## config.mk

```make
export PLATFORM = ihp-sg13g2
export DESIGN_NAME = prod3_mul_sequencer
export DESIGN_NICKNAME = d
export VERILOG_FILES = /design/src/rtl/prod3_mul_sequencer.sv
export SDC_FILE = /design/constraint.sdc
export NUM_CORES = 1
export LEC_CHECK = 0
export BUFFER_PORTS_ARGS = -buffer_cell sg13g2_buf_4
export CORE_ASPECT_RATIO = 1.5
export CORE_MARGIN = 22
export CORE_UTILIZATION = 60
export CTS_CLUSTER_DIAMETER = 150
export DETAILED_ROUTE_END_ITERATION = 6
export GPL_TIMING_DRIVEN = 0
export PLACE_DENSITY_LB_ADDON = 0.25
export SYNTH_ARGS = -nofsm -noshare
export SYNTH_HDL_FRONTEND = slang
export SYNTH_SLANG_ARGS = --single-unit
```

## constraint.sdc

```tcl
create_clock -name clk -period 3.9 [get_ports clk]
set_input_delay 0.39 -clock clk [delete_from_list [all_inputs] [get_ports clk]]
set_output_delay 0.39 -clock clk [all_outputs]
set_load 0.02 [all_outputs]
```

## src/rtl/prod3_mul_sequencer.sv

```systemverilog
// Triple-product sequencer: reads A,B,C, computes D = A*B*C by sign-magnitude shift-add, writes D.
// Optional macro PROD3_ZERO_SKIP_EN: a zero operand bypasses both multiply passes.
module prod3_mul_sequencer #(
   parameter int            AW       = 8,
   parameter logic [AW-1:0] SRC_BASE = '0,
   parameter logic [AW-1:0] DST_BASE = AW'(3)
) (
   input  logic          clk,
   input  logic          reset,
   input  logic          start,
   output logic          done,
   output logic [AW-1:0] mem_addr,
   input  logic [7:0]    mem_rd_data,
   output logic [7:0]    mem_wr_data,
   output logic          mem_we
);

   typedef enum logic [3:0] {
      IDLE, LDA, LDB, LDC, MUL1, MUL2, ST0, ST1, ST2, DONE
   } state_t;

   state_t       state, nstate;
   logic         start_q, trig;
   logic [7:0]   mag_a, mag_b, mag_c, rd_mag;
   logic         sign_a, sign_b, neg;
   logic [15:0]  acc16;
   logic [23:0]  acc24, d;
   logic [2:0]   bit_i;
   logic         skip;

   assign rd_mag = mem_rd_data[7] ? (~mem_rd_data + 8'd1) : mem_rd_data;
   assign d      = neg ? (~acc24 + 24'd1) : acc24;

`ifdef PROD3_ZERO_SKIP_EN
   assign skip = (mag_a == 8'd0) || (mag_b == 8'd0) || (rd_mag == 8'd0);
`else
   assign skip = 1'b0;
`endif

   always_ff @(posedge clk or posedge reset) begin
      if (reset) state <= IDLE;
      else       state <= nstate;
   end

   // NOTE: every output is given a default before the case so no path infers a latch.
   always_comb begin
      nstate      = state;
      done        = 1'b0;
      mem_we      = 1'b0;
      mem_wr_data = 8'd0;
      unique case (state)
         IDLE: if (trig) nstate = LDA;
         LDA:  nstate = LDB;
         LDB:  nstate = LDC;
         LDC:  nstate = skip ? ST0 : MUL1;
         MUL1: if (bit_i == 3'd7) nstate = MUL2;
         MUL2: if (bit_i == 3'd7) nstate = ST0;
         ST0: begin
            mem_we      = 1'b1;
            mem_wr_data = d[7:0];
            nstate      = ST1;
         end
         ST1: begin
            mem_we      = 1'b1;
            mem_wr_data = d[15:8];
            nstate      = ST2;
         end
         ST2: begin
            mem_we      = 1'b1;
            mem_wr_data = d[23:16];
            nstate      = DONE;
         end
         DONE: begin
            // done drops on the edge that samples the trigger, one cycle before LDA
            done = ~trig;
            if (trig) nstate = LDA;
         end
         default: nstate = IDLE;
      endcase
   end

   // NOTE: sequential state uses non-blocking assignments so all flops update together.
   always_ff @(posedge clk or posedge reset) begin
      if (reset) begin
         start_q  <= 1'b1;
         trig     <= 1'b0;
         mag_a    <= 8'd0;
         mag_b    <= 8'd0;
         mag_c    <= 8'd0;
         sign_a   <= 1'b0;
         sign_b   <= 1'b0;
         neg      <= 1'b0;
         acc16    <= 16'd0;
         acc24    <= 24'd0;
         bit_i    <= 3'd0;
         mem_addr <= '0;
      end else begin
         start_q <= start;
         trig    <= (state == IDLE || state == DONE) && start_q && !start && !trig;

         case (state)
            LDA: begin
               mag_a  <= rd_mag;
               sign_a <= mem_rd_data[7];
               acc16  <= 16'd0;
               acc24  <= 24'd0;
               bit_i  <= 3'd0;
            end
            LDB: begin
               mag_b  <= rd_mag;
               sign_b <= mem_rd_data[7];
            end
            LDC: begin
               mag_c <= rd_mag;
               neg   <= sign_a ^ sign_b ^ mem_rd_data[7];
            end
            MUL1: begin
               if (mag_b[bit_i]) acc16 <= acc16 + (16'(mag_a) << bit_i);
               bit_i <= bit_i + 3'd1;
            end
            MUL2: begin
               if (mag_c[bit_i]) acc24 <= acc24 + (24'(acc16) << bit_i);
               bit_i <= bit_i + 3'd1;
            end
            default: ;
         endcase

         // address is registered from the next state so it is stable for the whole cycle
         case (nstate)
            LDA:     mem_addr <= SRC_BASE;
            LDB:     mem_addr <= SRC_BASE + AW'(1);
            LDC:     mem_addr <= SRC_BASE + AW'(2);
            ST0:     mem_addr <= DST_BASE;
            ST1:     mem_addr <= DST_BASE + AW'(1);
            ST2:     mem_addr <= DST_BASE + AW'(2);
            default: mem_addr <= mem_addr;
         endcase
      end
   end

endmodule

```

## ihp-sg13g2_excerpts/config.mk

```make
# Excerpt of ihp-sg13g2/config.mk
# The design's config.mk overrides what is set with ?=.
export DONT_USE_CELLS += \
sg13g2_lgcp_1 \
sg13g2_sighold \
sg13g2_slgcp_1 \
sg13g2_dfrbp_2
export IO_PLACER_V ?= Metal2
export IO_PLACER_H ?= Metal3
export CORE_MARGIN ?= 17.5
export PLACE_DENSITY ?= 0.65
export MIN_ROUTING_LAYER    ?= Metal2
export MAX_ROUTING_LAYER    ?= Metal5
```

## ihp-sg13g2_excerpts/tech.lef

```lef
# Excerpt of ihp-sg13g2/lef/sg13g2_tech.lef
LAYER Metal2
  TYPE ROUTING ;
  DIRECTION VERTICAL ;
  PITCH 0.48 ;
  WIDTH 0.20 ;
END Metal2
LAYER Metal3
  TYPE ROUTING ;
  DIRECTION HORIZONTAL ;
  PITCH 0.42 ;
  WIDTH 0.20 ;
END Metal3
LAYER Metal4
  TYPE ROUTING ;
  DIRECTION VERTICAL ;
  PITCH 0.48 ;
  WIDTH 0.20 ;
END Metal4
LAYER Metal5
  TYPE ROUTING ;
  DIRECTION HORIZONTAL ;
  PITCH 0.42 ;
  WIDTH 0.20 ;
END Metal5
# Excerpt of ihp-sg13g2/lef/sg13g2_stdcell.lef
SITE CoreSite
  CLASS CORE ;
  SIZE 0.48 BY 3.78 ;
END CoreSite
```

## ihp-sg13g2_excerpts/setRC.tcl

```tcl
# Excerpt of ihp-sg13g2/setRC.tcl
# kohm/um and pF/um, for estimates until the routed wires are extracted.
set_layer_rc -layer Metal2 -resistance 2.53519E-03 -capacitance 1.69121E-04
set_layer_rc -layer Metal3 -resistance 1.54329E-03 -capacitance 1.82832E-04
set_layer_rc -layer Metal4 -resistance 6.31424E-04 -capacitance 1.66454E-04
set_layer_rc -layer Metal5 -resistance 6.84051E-04 -capacitance 8.57431E-05
set_wire_rc -signal -resistance 2.07259E-03 -capacitance 1.73072E-04
set_wire_rc -clock -resistance 2.48603E-03 -capacitance 1.44812E-04
```

## ihp-sg13g2_excerpts/cells.lib

```liberty
/* Excerpt of the cell library that the flow read, with its values unchanged. It holds, for a
   selection of cell families, the type with the most instances after synthesis (run 1). Some cells
   of the worst setup path after synthesis (run 1) are included. Delay tables are given for some
   arcs of that path, cut to the rows and columns near its slews and loads. Where several tables fit
   an arc's edges, the slowest sets its delay; tables that set no delay on this path are left out.
   Further tables are examples, with their first few index points only. Other cells, attributes and
   tables are omitted. */
/* ihp-sg13g2/lib/sg13g2_stdcell_typ_1p20V_25C.lib */
library (sg13g2_stdcell_typ_1p20V_25C) {
  delay_model : table_lookup;
  capacitive_load_unit (1,pf);
  leakage_power_unit : "1pW";
  time_unit : "1ns";
  voltage_unit : "1V";
  nom_temperature : 25;
  nom_voltage : 1.2;
  operating_conditions (sg13g2_stdcell_typ_1p20V_25C) {
    process : 1;
    temperature : 25;
    voltage : 1.2;
  }
  lu_table_template (TIMING_DELAY_7x7ds1) {
    variable_1 : input_net_transition;
    variable_2 : total_output_net_capacitance;
  }
  power_lut_template (passive_POWER_7x1ds1) {
    variable_1 : input_transition_time;
  }
  cell (sg13g2_a221oi_1) {
    area : 14.5152;
    pin (Y) {
      direction : "output";
      function : "!((A1*A2)+(B1*B2)+C1)";
      timing () {
        related_pin : "B2";
        timing_sense : negative_unate;
        timing_type : combinational;
        when : "(A1 * !A2 * B1 * !C1)";
        cell_fall (TIMING_DELAY_7x7ds1) {
          index_1 ("0.174, 0.3294");
          index_2 ("0.001, 0.0234");
          values ( \
            "0.100425, 0.214726", \
            "0.129374, 0.268733" \
          );
        }
      }
    }
    pin (A1) {
      direction : "input";
      capacitance : 0.00296655;
      rise_capacitance : 0.00294125;
      fall_capacitance : 0.00299185;
    }
    pin (A2) {
      direction : "input";
      capacitance : 0.00300247;
      rise_capacitance : 0.00305076;
      fall_capacitance : 0.00295419;
    }
    pin (B1) {
      direction : "input";
      capacitance : 0.00292453;
      rise_capacitance : 0.00291621;
      fall_capacitance : 0.00293285;
    }
    pin (B2) {
      direction : "input";
      capacitance : 0.00302059;
      rise_capacitance : 0.00308525;
      fall_capacitance : 0.00295594;
    }
    pin (C1) {
      direction : "input";
      capacitance : 0.0028559;
      rise_capacitance : 0.00293337;
      fall_capacitance : 0.00277843;
    }
  }
  cell (sg13g2_buf_1) {
    area : 7.2576;
    cell_leakage_power : 110.317;
    pin (X) {
      direction : "output";
      function : "A";
    }
    pin (A) {
      direction : "input";
      capacitance : 0.00226339;
      rise_capacitance : 0.00229273;
      fall_capacitance : 0.00223405;
    }
  }
  cell (sg13g2_buf_16) {
    area : 45.36;
    pin (X) {
      direction : "output";
      function : "A";
      timing () {
        related_pin : "A";
        timing_sense : positive_unate;
        timing_type : combinational;
        cell_rise (TIMING_DELAY_7x7ds1) {
          index_1 ("0.0186, 0.0966");
          index_2 ("0.001, 0.3744");
          values ( \
            "0.0559696, 0.129942", \
            "0.09361, 0.168776" \
          );
        }
      }
    }
    pin (A) {
      direction : "input";
      capacitance : 0.0170499;
      rise_capacitance : 0.0173358;
      fall_capacitance : 0.016764;
    }
  }
  cell (sg13g2_dfrbpq_1) {
    area : 48.9888;
    cell_leakage_power : 510.516;
    pin (Q) {
      direction : "output";
      function : "IQ";
      timing () {
        related_pin : "CLK";
        timing_sense : non_unate;
        timing_type : rising_edge;
        cell_rise (TIMING_DELAY_7x7ds1) {
          index_1 ("0.0186, 0.0966");
          index_2 ("0.001, 0.0234, 0.039");
          values ( \
            "0.156312, 0.221556, 0.264872", \
            "0.193883, 0.259702, 0.303134" \
          );
        }
      }
    }
    pin (CLK) {
      direction : "input";
      capacitance : 0.00276968;
      rise_capacitance : 0.00296935;
      fall_capacitance : 0.00253673;
      internal_power () {
        rise_power (passive_POWER_7x1ds1) {
          index_1 ("0.0186, 0.0966");
          values ( \
            "0.0110468, 0.0106605" \
          );
        }
      }
    }
    pin (D) {
      direction : "input";
      capacitance : 0.00141962;
      rise_capacitance : 0.00140953;
      fall_capacitance : 0.00142972;
    }
    pin (RESET_B) {
      direction : "input";
      capacitance : 0.00508666;
      rise_capacitance : 0.00509659;
      fall_capacitance : 0.00507838;
    }
    ff (IQ,IQN) {
      clear : "RESET_B'";
      clocked_on : "CLK";
      next_state : "D";
    }
  }
  cell (sg13g2_nand2_1) {
    area : 7.2576;
    cell_leakage_power : 81.2456;
    pin (Y) {
      direction : "output";
      function : "!(A*B)";
    }
    pin (A) {
      direction : "input";
      capacitance : 0.00288593;
      rise_capacitance : 0.00292764;
      fall_capacitance : 0.00284422;
    }
    pin (B) {
      direction : "input";
      capacitance : 0.00297812;
      rise_capacitance : 0.00309603;
      fall_capacitance : 0.0028602;
    }
  }
  cell (sg13g2_nor2_1) {
    area : 7.2576;
    cell_leakage_power : 82.9235;
    pin (Y) {
      direction : "output";
      function : "!(A+B)";
    }
    pin (A) {
      direction : "input";
      capacitance : 0.00304068;
      rise_capacitance : 0.00301218;
      fall_capacitance : 0.00306918;
    }
    pin (B) {
      direction : "input";
      capacitance : 0.00291906;
      rise_capacitance : 0.00299277;
      fall_capacitance : 0.00284534;
    }
  }
  cell (sg13g2_nor4_2) {
    area : 21.7728;
    pin (Y) {
      direction : "output";
      function : "!(A+B+C+D)";
      timing () {
        related_pin : "A";
        timing_sense : negative_unate;
        timing_type : combinational;
        cell_rise (TIMING_DELAY_7x7ds1) {
          index_1 ("0.0186, 0.0966, 0.174");
          index_2 ("0.001, 0.0468");
          values ( \
            "0.111204, 0.386114", \
            "0.13666, 0.41212", \
            "0.153314, 0.431654" \
          );
        }
      }
    }
    pin (A) {
      direction : "input";
      capacitance : 0.00575888;
      rise_capacitance : 0.00569235;
      fall_capacitance : 0.0058254;
    }
    pin (B) {
      direction : "input";
      capacitance : 0.00571716;
      rise_capacitance : 0.00569981;
      fall_capacitance : 0.0057345;
    }
    pin (C) {
      direction : "input";
      capacitance : 0.00567206;
      rise_capacitance : 0.00570015;
      fall_capacitance : 0.00564397;
    }
    pin (D) {
      direction : "input";
      capacitance : 0.00553397;
      rise_capacitance : 0.00571868;
      fall_capacitance : 0.00534926;
    }
  }
  cell (sg13g2_o21ai_1) {
    area : 9.072;
    cell_leakage_power : 126.64;
    pin (Y) {
      direction : "output";
      function : "!((A1+A2)*B1)";
    }
    pin (A1) {
      direction : "input";
      capacitance : 0.00337155;
      rise_capacitance : 0.00346418;
      fall_capacitance : 0.00327892;
    }
    pin (A2) {
      direction : "input";
      capacitance : 0.0033406;
      rise_capacitance : 0.00352754;
      fall_capacitance : 0.00315366;
    }
    pin (B1) {
      direction : "input";
      capacitance : 0.00320963;
      rise_capacitance : 0.00329962;
      fall_capacitance : 0.00311964;
    }
  }
}
```

* Word level (Yosys, flattened, before mapping)
Cells that the tools add are included.
Word-level totals: bits in registers 84, output and inout port bits 18, logic and storage cells 79
Operators by class: shift operators 2, order comparisons 1, bitwise logic cells 5, reductions and logical operators 16, add/subtract/negate cells 5, equality and inequality tests 18, muxes and demuxes 19
Operator list (count):
- 24-bit two-way mux | 2
- 24-bit one-hot mux with 2 select lines | 1
- 8-bit one-hot mux with 6 select lines | 1
- 4-bit one-hot mux with 9 select lines | 1
- 16-bit one-hot mux with 2 select lines | 1
- 24-bit by 1-bit adder with 24-bit output (second input constant) | 1
- 24-bit adder | 1
- 4-bit by 3-bit equality test with 1-bit output (second input constant) | 6
- 24-bit inverter | 1
- 8-bit one-hot mux with 3 select lines | 1
- 16-bit by 3-bit left shift with 24-bit output | 1
- 16-bit adder | 1
- 4-bit by 2-bit equality test with 1-bit output (second input constant) | 4
- 16-bit two-way mux | 1
- 8-bit by 3-bit left shift with 16-bit output | 1
- 4-bit equality test (second input constant) | 3
- 4-bit two-way mux | 3
- 8-bit by 1-bit adder with 8-bit output (second input constant) | 1
- 4-bit by 1-bit equality test with 1-bit output (second input constant) | 2
- 8-bit two-way mux | 1
- 8-bit inverter | 1
- 1-bit binary-select mux with 3-bit select | 2
- 3-bit one-hot mux with 2 select lines | 1
- 2-bit nonzero test | 3
- other kinds (15) | 25

* Logic depth before layout (Yosys ltp)
Gate-level depths: netlist (run 1).
depth after elaboration 5, gate-level depth with buffers 18, depth with buffers taken out 13

* Least setup slack after synthesis (run 1)
No wires, ideal clock.
path type reg2reg, from register bit_i[0], to register acc24[17], library setup time 119 ps, stages on the path, launching flop included 17, clock period less this slack 2388 ps, data required time 3781 ps, buffers on the path 4, path slack 1512 ps, data arrival time 2269 ps, cell sequence dfrbpq_1 -> buf_16 -> buf_16 -> mux4_1 -> mux2_1 -> buf_2 -> xnor2_1 -> nor4_2 -> and3_1 -> a221oi_1 -> buf_4 -> o21ai_1 -> a221oi_1 -> nor4_2 -> xor2_1 -> a21o_2 -> a21o_1
Between the ends: cells in the longest elaborated chain, start to end 4, elaborated cells between the ends (all ways) 8, those cells by class add/sub (1); eq/ne (1); shift (1); mux (4); reduce/logical (1)
Ends and longest elaborated chain:
- start: declaration | line 28 | logic [2:0] bit_i;
- start signal: assignment | line 119 | bit_i <= bit_i + 3'd1;
- start signal: assignment | line 123 | bit_i <= bit_i + 3'd1;
- 16-bit by 3-bit left shift with 24-bit output / 1-bit binary-select mux with 3-bit select (equally long branches) | line 122 | if (mag_c[bit_i]) acc24 <= acc24 + (24'(acc16) << bit_i);
- 24-bit adder / 1-bit two-way mux (equally long branches) | line 122
- 24-bit two-way mux / 2-bit != test (equally long branches)
- 24-bit one-hot mux with 2 select lines / 2-bit AND reduction (equally long branches)
- end signal: assignment | line 122
- end: declaration | line 27 | logic [23:0] acc24, d;
Parallel ways exist; a longest one is shown, timed or not. The select of a mux whose other input is x is not followed. A chain may end at the register's enable or synchronous reset.

* Worst setup path in the final report (run 1)
from register bit_i[1], to register acc24[22]
The elaborated chain is that of the path after synthesis.

* Cells and area after synthesis (run 1), for the excerpt's cell types
Instances and area:
- o21ai_1 | count 113, total area 1025.1 µm²
- nand2_1 | count 95, total area 689.5 µm²
- buf_1 | count 82, total area 595.1 µm²
- dfrbpq_1 | count 79, total area 3870.1 µm²
- nor2_1 | count 79, total area 573.4 µm²
- a221oi_1 | count 18, total area 261.3 µm²
- nor4_2 | count 4, total area 87.1 µm²
- buf_16 | count 2, total area 90.7 µm²
- types not in the excerpt (30) | count 504, total area 6158.9 µm²
- all cells | count 976, total area 13351.2 µm²

* Slew, load and delay along the worst setup path after synthesis (run 1)
No wires, ideal clock.
Launch: path type reg2reg, launch clock arrival 0.0000 ns
Arcs:
- dfrbpq_1 | pins CLK->Q, transitions rise->rise, input transition 0.0000 ns, load 0.0173 pF, cell delay 0.1948 ns, output arrival 0.1948 ns
- buf_16 | pins A->X, transitions rise->rise, input transition 0.0798 ns, load 0.0346 pF, cell delay 0.0923 ns, output arrival 0.2871 ns
- buf_16 | pins A->X, transitions rise->rise, input transition 0.0254 ns, load 0.0699 pF, cell delay 0.0729 ns, output arrival 0.3600 ns
- mux4_1 | pins S0->X, transitions rise->fall, input transition 0.0315 ns, load 0.0057 pF, cell delay 0.2183 ns, output arrival 0.5783 ns
- mux2_1 | pins A1->X, transitions fall->fall, input transition 0.0467 ns, load 0.0026 pF, cell delay 0.1137 ns, output arrival 0.6920 ns
- buf_2 | pins A->X, transitions fall->fall, input transition 0.0346 ns, load 0.0223 pF, cell delay 0.0972 ns, output arrival 0.7893 ns
- xnor2_1 | pins B->Y, transitions fall->fall, input transition 0.0469 ns, load 0.0058 pF, cell delay 0.1034 ns, output arrival 0.8927 ns
- nor4_2 | pins A->Y, transitions fall->rise, input transition 0.0661 ns, load 0.0116 pF, cell delay 0.1905 ns, output arrival 1.0832 ns
- and3_1 | pins A->X, transitions rise->rise, input transition 0.1603 ns, load 0.0030 pF, cell delay 0.1478 ns, output arrival 1.2310 ns
- a221oi_1 | pins A2->Y, transitions rise->fall, input transition 0.0361 ns, load 0.0036 pF, cell delay 0.0742 ns, output arrival 1.3052 ns
- buf_4 | pins A->X, transitions fall->fall, input transition 0.0773 ns, load 0.0181 pF, cell delay 0.1026 ns, output arrival 1.4077 ns
- o21ai_1 | pins A1->Y, transitions fall->rise, input transition 0.0307 ns, load 0.0155 pF, cell delay 0.1729 ns, output arrival 1.5806 ns
- a221oi_1 | pins B2->Y, transitions rise->fall, input transition 0.1872 ns, load 0.0058 pF, cell delay 0.1280 ns, output arrival 1.7086 ns
- nor4_2 | pins A->Y, transitions fall->rise, input transition 0.0908 ns, load 0.0109 pF, cell delay 0.1940 ns, output arrival 1.9026 ns
- xor2_1 | pins B->X, transitions rise->fall, input transition 0.1544 ns, load 0.0057 pF, cell delay 0.1076 ns, output arrival 2.0102 ns
- a21o_2 | pins A2->X, transitions fall->fall, input transition 0.0763 ns, load 0.0028 pF, cell delay 0.1524 ns, output arrival 2.1625 ns
- a21o_1 | pins A2->X, transitions fall->fall, input transition 0.0309 ns, load 0.0014 pF, cell delay 0.1067 ns, output arrival 2.2693 ns
End of the path: data arrival time 2.2693 ns, data required time 3.7811 ns, path slack 1.5118 ns

==> results of run 1 <==
## cell families after synthesis
family / share of synthesized area
and+or+nand+nor: 0.245
AOI/OAI and AO/OA: 0.175
buffers and inverters: 0.0976
DFF: 0.290
muxes: 0.128
xor gates and xnor gates: 0.0641
other: 0.000544
## cell usage in the layout, fill, tap and decap left out, types with 13 or more instances in the layout
cell / n
nand2b_1: 19
and2_1: 28
mux4_1: 21
nor3_1: 35
nand2_1: 95
buf_2: 14
dfrbpq_1: 79
nand3_1: 20
mux2_1: 50
xor2_1: 18
nor2_1: 79
or2_1: 13
buf_4: 32
o21ai_1: 113
xnor2_1: 41
buf_1: 154
inv_1: 53
a21oi_1: 44
a21o_1: 26
a22oi_1: 26
buf_16: 18
a221oi_1: 18
nor2b_1: 30
## power groups by stage
stage                     sequential (uW)  clock, uW  combinational (uW)
final                                1530        915                2410
after global routing                 1540        958                2630
after CTS                            1520        924                2380
after detailed placement             1530          0                2350
after global placement               1530          0                2210
after floorplan                      1510          0                1780
## cells in the mapped netlist, types with 20 or more instances
master,n,area share
a21o_1,26,0.025
a21oi_1,44,0.030
a22oi_1,26,0.021
and2_1,28,0.019
buf_1,82,0.045
dfrbpq_1,79,0.29
inv_1,52,0.021
mux2_1,50,0.068
mux4_1,21,0.060
nand2_1,95,0.052
nand3_1,20,0.014
nor2_1,79,0.043
nor2b_1,30,0.020
nor3_1,35,0.024
o21ai_1,113,0.077
xnor2_1,41,0.045
## stage by stage
step,util,power (uW),hold slack (ns),instances,setup slack [ns]
after detailed placement,0.645,3890,0.288,1073,0.442
after CTS,0.679,4830,0.199,1091,0.413
after floorplan,-,3290,0.270,980,1.51
final,0.679,4850,0.216,1091,0.365
after global routing,0.679,5120,0.187,1091,0.134
after global placement,0.621,3750,0.278,1001,1.13
## sequential cells by signal, indices dropped and copies added, names as in the netlist
register,count
mag_a,8
sign_b,1
acc24,24
mag_b,8
state,4
acc16,16
mag_c,8
bit_i,3
neg,1
start_q,1
mem_addr,3
sign_a,1
trig,1
## final cells by class
class / instances / area [sq um] / share of cell area
clock buffer: 17 / 749 / 0.0501
timing repair buffer: 93 / 827 / 0.0553
clock inverter: 1 / 5.44 / 0.000364
tie: 5 / 36.3 / 0.00243
multi-input combinational: 733 / 8170 / 0.546
buffer: 111 / 1020 / 0.0681
inverter: 52 / 283 / 0.0189
sequential: 79 / 3870 / 0.259
## per-layer routing
layer,vias to the layer above,track usage,share of wire
Metal2,3501,0.322,0.54
Metal1,3655,-,-
Metal3,397,0.138,0.36
Metal4,2,0.00968,0.10
Metal5,-,0,0.00078
## worst paths after layout
check	cells after the start	startpoint	to	slack [ns]
max	20	bit_i[1]	acc24[22]	0.37
min	2	start	start_q	0.22
max reg2reg	20	bit_i[1]	acc24[22]	0.37
min reg2reg	2	sign_a	sign_a	0.29
max in group asynchronous	6	reset	acc24[17]	2.78
min in group asynchronous	4	reset	acc16[1]	0.62
## worst max-delay path, stage by stage (launching register included)
cell      delay, ns
dfrbpq_1       0.19
buf_8          0.08
buf_1          0.22
buf_4          0.18
buf_1          0.21
buf_4          0.17
buf_1          0.20
mux4_1         0.21
a22oi_1        0.14
buf_1          0.16
nand2b_1       0.15
and4_1         0.19
nand4_1        0.14
or2_1          0.16
or2_1          0.11
o21ai_1        0.21
a221oi_1       0.11
nor4_2         0.21
xnor2_1        0.15
a21o_1         0.13
a21o_1         0.10
==> impl_metrics.json, run 1 <==
{
  "metal3_wirelength_microns": 10900,
  "vdd_drop_max_v": 0.00630,
  "die_h_microns": 227,
  "io_pins": 29,
  "failed_checks": "fanout limit",
  "nWellTaps": 0,
  "maxSlewHeadroom": 0.849,
  "combPwrFrac": 0.497,
  "ys_types": 38,
  "start_util": 0.606,
  "dieArea_sq_um": 37600,
  "finalCriticalPeriod_ns": 3.53,
  "p_clk_frac": 0.189,
  "netlist_area_sq_um": 13400,
  "cts_tree": "built",
  "sequentialPowerShare": 0.315,
  "p_int_uw": 3130,
  "place_hpwl_microns": 23700,
  "routabilityCongestion": 0.507,
  "setup_viol": 0,
  "clk_latency_ns": 0.30,
  "first_pass_iters": 5,
  "port-buffer-count": 21,
  "cellPowerDensity_nw_per_um2": 324,
  "slew_viol_final": 0,
  "hold_viol_final": 0,
  "rows": 48,
  "synth.avg_cell_area_sq_um": 13.7,
  "root_buffer": "buf_8",
  "drt_iter0_drc": 564,
  "drt_wl_total_microns": 30600,
  "numCtsBuffers": 17,
  "die_width_microns": 166,
  "synth-main-ff-cell": "dfrbpq_1",
  "clock.fmax_mhz": 283,
  "drive_gt1_frac": 0.0715,
  "critPathLaunchType": "flip-flop",
  "antennaDiodeCount": 0,
  "status": "finished with violations",
  "final_area_sq_um": 15000,
  "p_sw_uw": 1730,
  "cts.sinks": 79,
  "cts_resized": 0,
  "fin_skew_ns": 0.00622,
  "areaGrowthSynthToFinish_pct": 12.1,
  "crit_type": "reg -> reg",
  "clkSlewWorstSetupHoldPaths_ns": 0.03,
  "worstPathRequired_ns": 4.08,
  "arrival_ns": 3.72,
  "fin_tns_setup_ns": 0,
  "postCtsSetupBuffers": 0,
  "vias": 7555,
  "post-route-period-util": 0.906,
  "wire_per_inst_microns": 28.0,
  "syn_inst": 976,
  "wl_metal4_microns": 3070,
  "cp-end-kind": "flip-flop",
  "grt_setup_unrepaired": "false",
  "drv_cap": 0,
  "wl_metal2_microns": 16500,
  "p_leak_uw": 0.533,
  "swShare": 0.356,
  "crit_fanout": 8,
  "ys_warn_count": 1,
  "grt_usage": 0.111,
  "hold_buffers": 0,
  "grt_pass1_vias": 7036,
  "vias_per_cell": 6.92,
  "drv_fanout": 1,
  "ys_seq_area_frac": 0.290,
  "worstMarginPinSlew_ns": 0.380,
  "hp-class": "in -> reg",
  "grt_antenna_before_repair": 0,
  "clk_path_buf_depth": 2,
  "overflow": 0,
  "antenna_left": 0,
  "core_area_sq_um": 22000,
  "grt_max_degree": 17,
  "synth.ff_latch_count": 79,
  "dpl-instance-area_sq_um": 14200,
  "layout.nets": 1103,
  "nFillCells": 1109,
  "remaining_drc_errors": 0,
  "grt_pass1_wl_microns": 48100,
  "h-tree-depth": 4
}
(Power assumes the default switching activity.)
==> inputs of run 2 (changes only) <==
- CORE_UTILIZATION: 60 -> 55
==> run 2 against run 1 <==
  * The run still ends with fanout limit unresolved
  * Combinational power is essentially flat
  * Global-route usage shrank 0.72 points
  * Fmax shrank 1.6%
  * Setup slack lost 0.056 ns
  * Flip-flop and latch count is the same
  * Register-to-register slack lost 0.06 ns
  * Die area grew 7.0%
  * Wire length grew 0.29%
  * Sequential power is essentially flat
  * Hold slack gained 0.0083 ns
  * Largest power group unchanged
==> impl_metrics.json, run 2 (same netlist as run 1, synthesis figures left out) <==
{
  "core_area_sq_um": 24000,
  "grt_pass1_wl_microns": 47400,
  "antennaDiodeCount": 0,
  "regToRegStartpoint": "bit_i[1]",
  "vdd_drop_max_v": 0.0115,
  "die_h_microns": 235,
  "remaining_drc_errors": 0,
  "drt_iter0_drc": 423,
  "grt_antenna_before_repair": 0,
  "hp-start": "start",
  "crit_type": "reg -> reg",
  "clk_latency_ns": 0.30,
  "clkSlewWorstSetupHoldPaths_ns": 0.03,
  "dieArea_sq_um": 40200,
  "layout_common_cells": "buf_1 (152), o21ai_1 (113), nand2_1 (95)",
  "vias_per_cell": 6.91,
  "die_width_microns": 171,
  "drive_gt1_frac": 0.0716,
  "drv_fanout": 1,
  "fin_tns_setup_ns": 0,
  "place_hpwl_microns": 24200,
  "h-tree-depth": 4,
  "clock.fmax_mhz": 278,
  "setup_viol": 0,
  "postCtsSetupBuffers": 0,
  "drt_wl_total_microns": 30700,
  "numCtsBuffers": 17,
  "crit_fanout": 8,
  "nWellTaps": 0,
  "slew_viol_final": 0,
  "whs_ns": 0.224,
  "grt_usage": 0.104,
  "drv_cap": 0,
  "worstMarginPinSlew_ns": 0.402,
  "hold_buffers": 0,
  "maxSlewHeadroom": 0.840,
  "layout.nets": 1101,
  "cp-end-kind": "flip-flop",
  "critPathLaunchType": "flip-flop",
  "cts.sinks": 79,
  "finalCriticalPeriod_ns": 3.59,
  "largest_registers": "acc24 (24), acc16 (16)",
  "vias": 7525,
  "grt_setup_unrepaired": "false",
  "hp-class": "in -> reg",
  "first_pass_iters": 5,
  "final_common_cell": "buf_1",
  "clk_path_buf_depth": 2,
  "post-route-period-util": 0.921,
  "start_util": 0.558,
  "largest_reg_flops": 24,
  "grt_pass1_vias": 6931,
  "cts_tree": "built",
  "wire_per_inst_microns": 28.2,
  "io_pins": 29,
  "cts_resized": 0,
  "path_common_cell": "buf_1",
  "overflow": 0,
  "cellPowerDensity_nw_per_um2": 324,
  "nFillCells": 1281,
  "routabilityCongestion": 0.482,
  "areaGrowthSynthToFinish_pct": 12.0,
  "largest-register": "acc24",
  "rr_endpoint": "acc24[22]",
  "grt_max_degree": 17,
  "cpPeakStageDelay_ns": 0.22,
  "root_buffer": "buf_8",
  "p_leak_uw": 0.647,
  "status": "finished with violations",
  "fin_skew_ns": 0.00717,
  "hold_viol_final": 0,
  "slowest_stage": "buf_1",
  "port-buffer-count": 21,
  "r2r_setup_slack_ns": 0.31,
  "rows": 50,
  "reg2regPathDepth": 20,
  "antenna_left": 0,
  "failed_checks": "fanout limit",
  "min_to": "start_q",
  "worstPathCellList": "buf_8 -> buf_1 -> buf_4 -> buf_1 -> buf_4 -> buf_1 -> mux4_1 -> a22oi_1 -> buf_1 -> nand2b_1 -> and4_1 -> nand4_1 -> or2_1 -> or2_1 -> o21ai_1 -> a221oi_1 -> nor4_2 -> xnor2_1 -> a21o_1 -> a21o_1",
  "worstPathRequired_ns": 4.08,
  "arrival_ns": 3.77,
  "min_path_cells": 2
}
-- run 2: changes by cell type in the layout (fill, tap and decap cells not counted) --
cell / change
buf_1: -2
-- run 2: layout make-up --
class / count / area [sq um] / share of cell area
Buffer: 111 / 1020 / 0.0682
Clock buffer: 17 / 749 / 0.0501
Clock inverter: 1 / 5.44 / 0.000364
Inverter: 52 / 283 / 0.0189
Multi-Input combinational cell: 733 / 8170 / 0.547
Sequential cell: 79 / 3870 / 0.259
Tie cell: 5 / 36.3 / 0.00243
Timing Repair Buffer: 91 / 813 / 0.0544
-- run 2: stage by stage --
stage	total power (uW)	instances	utilization	worst slack [ns]	area (sq um)
floorplan	3290	980	-	1.51	13400
global placement	3760	1001	0.571	1.12	13700
detailed placement	3900	1071	0.593	0.399	14200
CTS	4820	1089	0.624	0.391	14900
global route	5100	1089	0.624	0.111	14900
finish	4840	1089	0.624	0.309	14900
-- run 2: how the worst max path moves through the flow --
stage	slack, ns	start	endpoint
2_1_floorplan	1.51	bit_i[0]	acc24[17]
3_3_place_gp	1.12	bit_i[0]	acc24[22]
3_5_place_dp	0.40	bit_i[1]	acc24[22]
4_1_cts	0.39	bit_i[1]	acc24[22]
5_1_grt	0.11	bit_i[1]	acc24[22]
6_report	0.31	bit_i[1]	acc24[22]
-- run 2: metal layers --
metal	GRT usage	wire [microns]
Metal2	0.297	16700
Metal3	0.129	10900
Metal4	0.00920	3020
Metal5	0	24
-- run 2: report_power, final --
part	switching (uW)	internal [uW]
Combinational	1340	1070
Clock	287	614
Sequential	87.4	1440
-- run 2: worst max-delay path: cells and delay by family (launching register included) --
kind,cells,cell delay [ns]
multiplexers,1,0.22
AO/OA/AOI/OAI,5,0.72
AND/OR/NAND/NOR,6,0.95
buffers and inverters,7,1.25
XOR/XNOR,1,0.14
flip-flops,1,0.19
==> inputs of run 3 (changes only) <==
- ABC_AREA: not set -> 1
==> run 3 against run 2 <==
  * Fmax rose by 3.6%
  * Hold slack barely moved
  * Final cell count fell by 3.6%
  * Global-route usage fell by 0.78 points
  * Sequential share of layout area rose by 4.1 points
  * The run still ends with fanout limit unresolved
  * Register-to-register slack improved by 0.17 ns
  * Die area fell by 11%
  * First-iteration DRC count fell by 5.7%
  * Clock-buffer cell count did not move
==> impl_metrics.json, run 3 <==
{
  "setup_viol": 0,
  "drt_wl_total_microns": 24900,
  "root_buffer": "buf_8",
  "antenna_left": 0,
  "postCtsSetupBuffers": 0,
  "grt_max_degree": 17,
  "synth.avg_cell_area_sq_um": 11.9,
  "whs_ns": 0.224,
  "final_cell_count_no_fill": 1050,
  "ys_seq_area_frac": 0.338,
  "first_pass_iters": 5,
  "hp-class": "in -> reg",
  "p_total_uw": 4820,
  "post-route-period-util": 0.888,
  "grt_pass1_vias": 6088,
  "r2r_setup_slack_ns": 0.48,
  "rr_endpoint": "acc24[23]",
  "grt_pass1_wl_microns": 39200,
  "largest-register": "acc24",
  "die_h_microns": 221,
  "ys_top_cells_by_area": "dfrbpq_1 (34%), nand2_1 (11%), o21ai_1 (10%)",
  "synth.ff_latch_count": 79,
  "yosys.area.top_type": "dfrbpq_1",
  "cellPowerDensity_nw_per_um2": 374,
  "antennaDiodeCount": 0,
  "drv_fanout": 1,
  "worstMarginPinSlew_ns": 0.473,
  "rows": 46,
  "syn_inst": 961,
  "cts_tree": "built",
  "p_leak_uw": 0.536,
  "finalCriticalPeriod_ns": 3.46,
  "vias": 6543,
  "nWellTaps": 0,
  "p_sw_uw": 1850,
  "layout.nets": 1062,
  "maxSlewHeadroom": 0.811,
  "fin_skew_ns": 0.00422,
  "dpl-instance-area_sq_um": 12100,
  "grt_antenna_before_repair": 0,
  "regToRegStartpoint": "bit_i[0]",
  "final_area_sq_um": 12900,
  "grt_setup_unrepaired": "false",
  "crit_type": "reg -> out",
  "cts_resized": 0,
  "hp-start": "start",
  "numCtsBuffers": 17,
  "p_clk_frac": 0.183,
  "overflow": 0,
  "hold_buffers": 0,
  "io_pins": 29,
  "port-buffer-count": 22,
  "h-tree-depth": 4,
  "areaGrowthSynthToFinish_pct": 12.5,
  "reg2regPathDepth": 31,
  "final_common_cell": "nand2_1",
  "clock.fmax_mhz": 289,
  "hold_viol_final": 0,
  "swShare": 0.383,
  "vdd_drop_max_v": 0.0131,
  "start_util": 0.561,
  "ys_types": 34,
  "wire_per_inst_microns": 23.7,
  "clkSlewWorstSetupHoldPaths_ns": 0.03,
  "arrival_ns": 3.07,
  "drv_cap": 0,
  "clk_latency_ns": 0.29,
  "fin_tns_setup_ns": 0,
  "worstPathRequired_ns": 3.51,
  "synth-main-ff-cell": "dfrbpq_1",
  "drive_gt1_frac": 0.101,
  "critPathLaunchType": "flip-flop",
  "ys_warn_count": 1,
  "dieArea_sq_um": 35700,
  "yosys.cell_count.top_type": "nand2_1",
  "slew_viol_final": 0,
  "remaining_drc_errors": 0,
  "core_area_sq_um": 20400,
  "layout_common_cells": "nand2_1 (177), o21ai_1 (130), inv_1 (101)",
  "min_to": "start_q",
  "p_int_uw": 2980,
  "netlist_area_sq_um": 11500,
  "status": "finished with violations",
  "min_path_cells": 2,
  "grt_usage": 0.0961,
  "routabilityCongestion": 0.500,
  "place_hpwl_microns": 20100,
  "clk_path_buf_depth": 2,
  "place_inst": 1032,
  "crit_fanout": 4,
  "largest_reg_flops": 24,
  "die_width_microns": 162,
  "vias_per_cell": 6.23,
  "synth_common_cells": "nand2_1 (177), o21ai_1 (130), inv_1 (100)",
  "sequentialPowerShare": 0.334,
  "largest_registers": "acc24 (24), acc16 (16)",
  "failed_checks": "fanout limit",
  "drt_iter0_drc": 399,
  "netlist.area_leader.share": 0.338,
  "combPwrFrac": 0.484,
  "cp-end-kind": "output pin",
  "cts.sinks": 79
}
run 3: cell types whose count changed after synthesis, moves of 25 or more:
cell and delta:
nand2_1 +82, buf_1 -52, mux2_1 -49, inv_1 +48
nand3_1 +48, a21oi_1 +33, nand2b_1 +32, nor3_1 -27
and2_1 -26, xnor2_1 -25
run 3: worst max-delay path, stage by stage (launching register included):
cell      delay [ns]
dfrbpq_1        0.21
nor2_2          0.09
nand3_1         0.12
nor2_2          0.09
nand2_2         0.06
nor2_2          0.08
nand3_1         0.13
nand2b_2        0.16
nor2_2          0.08
nand3_1         0.13
o21ai_1         0.16
nand2_2         0.09
o21ai_1         0.17
and2_2          0.16
nor2_2          0.04
a21oi_2         0.09
inv_2           0.04
a21oi_2         0.09
inv_2           0.04
a21oi_2         0.07
nand2_2         0.09
o21ai_1         0.16
nand2_2         0.10
nand3_1         0.05
nand3b_1        0.11
nand3_1         0.06
buf_4           0.11
run 3: metrics by stage:
stage	setup slack [ns]	utilization
3_5_place_dp	0.537	0.594
4_1_cts	0.446	0.631
3_3_place_gp	0.831	0.578
2_1_floorplan	1.16	-
5_1_grt	0.124	0.631
6_report	0.435	0.631
run 3: logic make-up after synthesis:
logic type	synth area share
other cells	0.000633
mux	0.00158
xor+xnor	0.0241
compound gates	0.194
buf+inv	0.102
simple gates	0.340
flops	0.338
run 3: final cells by class:
type | count | area (sq um)
plain buffers | 43 | 501
inverters | 115 | 668
tie cells | 5 | 36.3
clock buffers | 17 | 749
clock inverters | 1 | 5.44
repair buffers | 67 | 646
fillers | 1167 | 7560
multi-input cells | 723 | 6420
flip-flops and latches | 79 | 3870
run 3: power by group through the flow:
stage	combinational (uW)	sequential, uW	clock, uW
6_report	2330	1610	882
5_1_grt	2590	1630	921
4_1_cts	2320	1610	890
3_5_place_dp	2290	1620	0
3_3_place_gp	2180	1620	0
2_1_floorplan	1730	1590	0
run 3: worst max-delay path by stage:
stage / startpoint / to / slack, ns
after global placement: acc24[0] / mem_wr_data[7] / 0.83
final: acc24[0] / mem_wr_data[7] / 0.44
after floorplan: acc24[0] / mem_wr_data[7] / 1.16
after CTS: acc24[0] / mem_wr_data[7] / 0.45
after detailed placement: bit_i[0] / acc24[23] / 0.54
after global routing: acc24[0] / mem_wr_data[7] / 0.12
run 3: layer usage:
metal / wire length (microns) / global-route usage / up-vias
Metal1: - / - / 3364
Metal2: 14000 / 0.274 / 2919
Metal3: 9240 / 0.124 / 256
Metal4: 1620 / 0.00523 / 4
Metal5: 18 / 0 / -
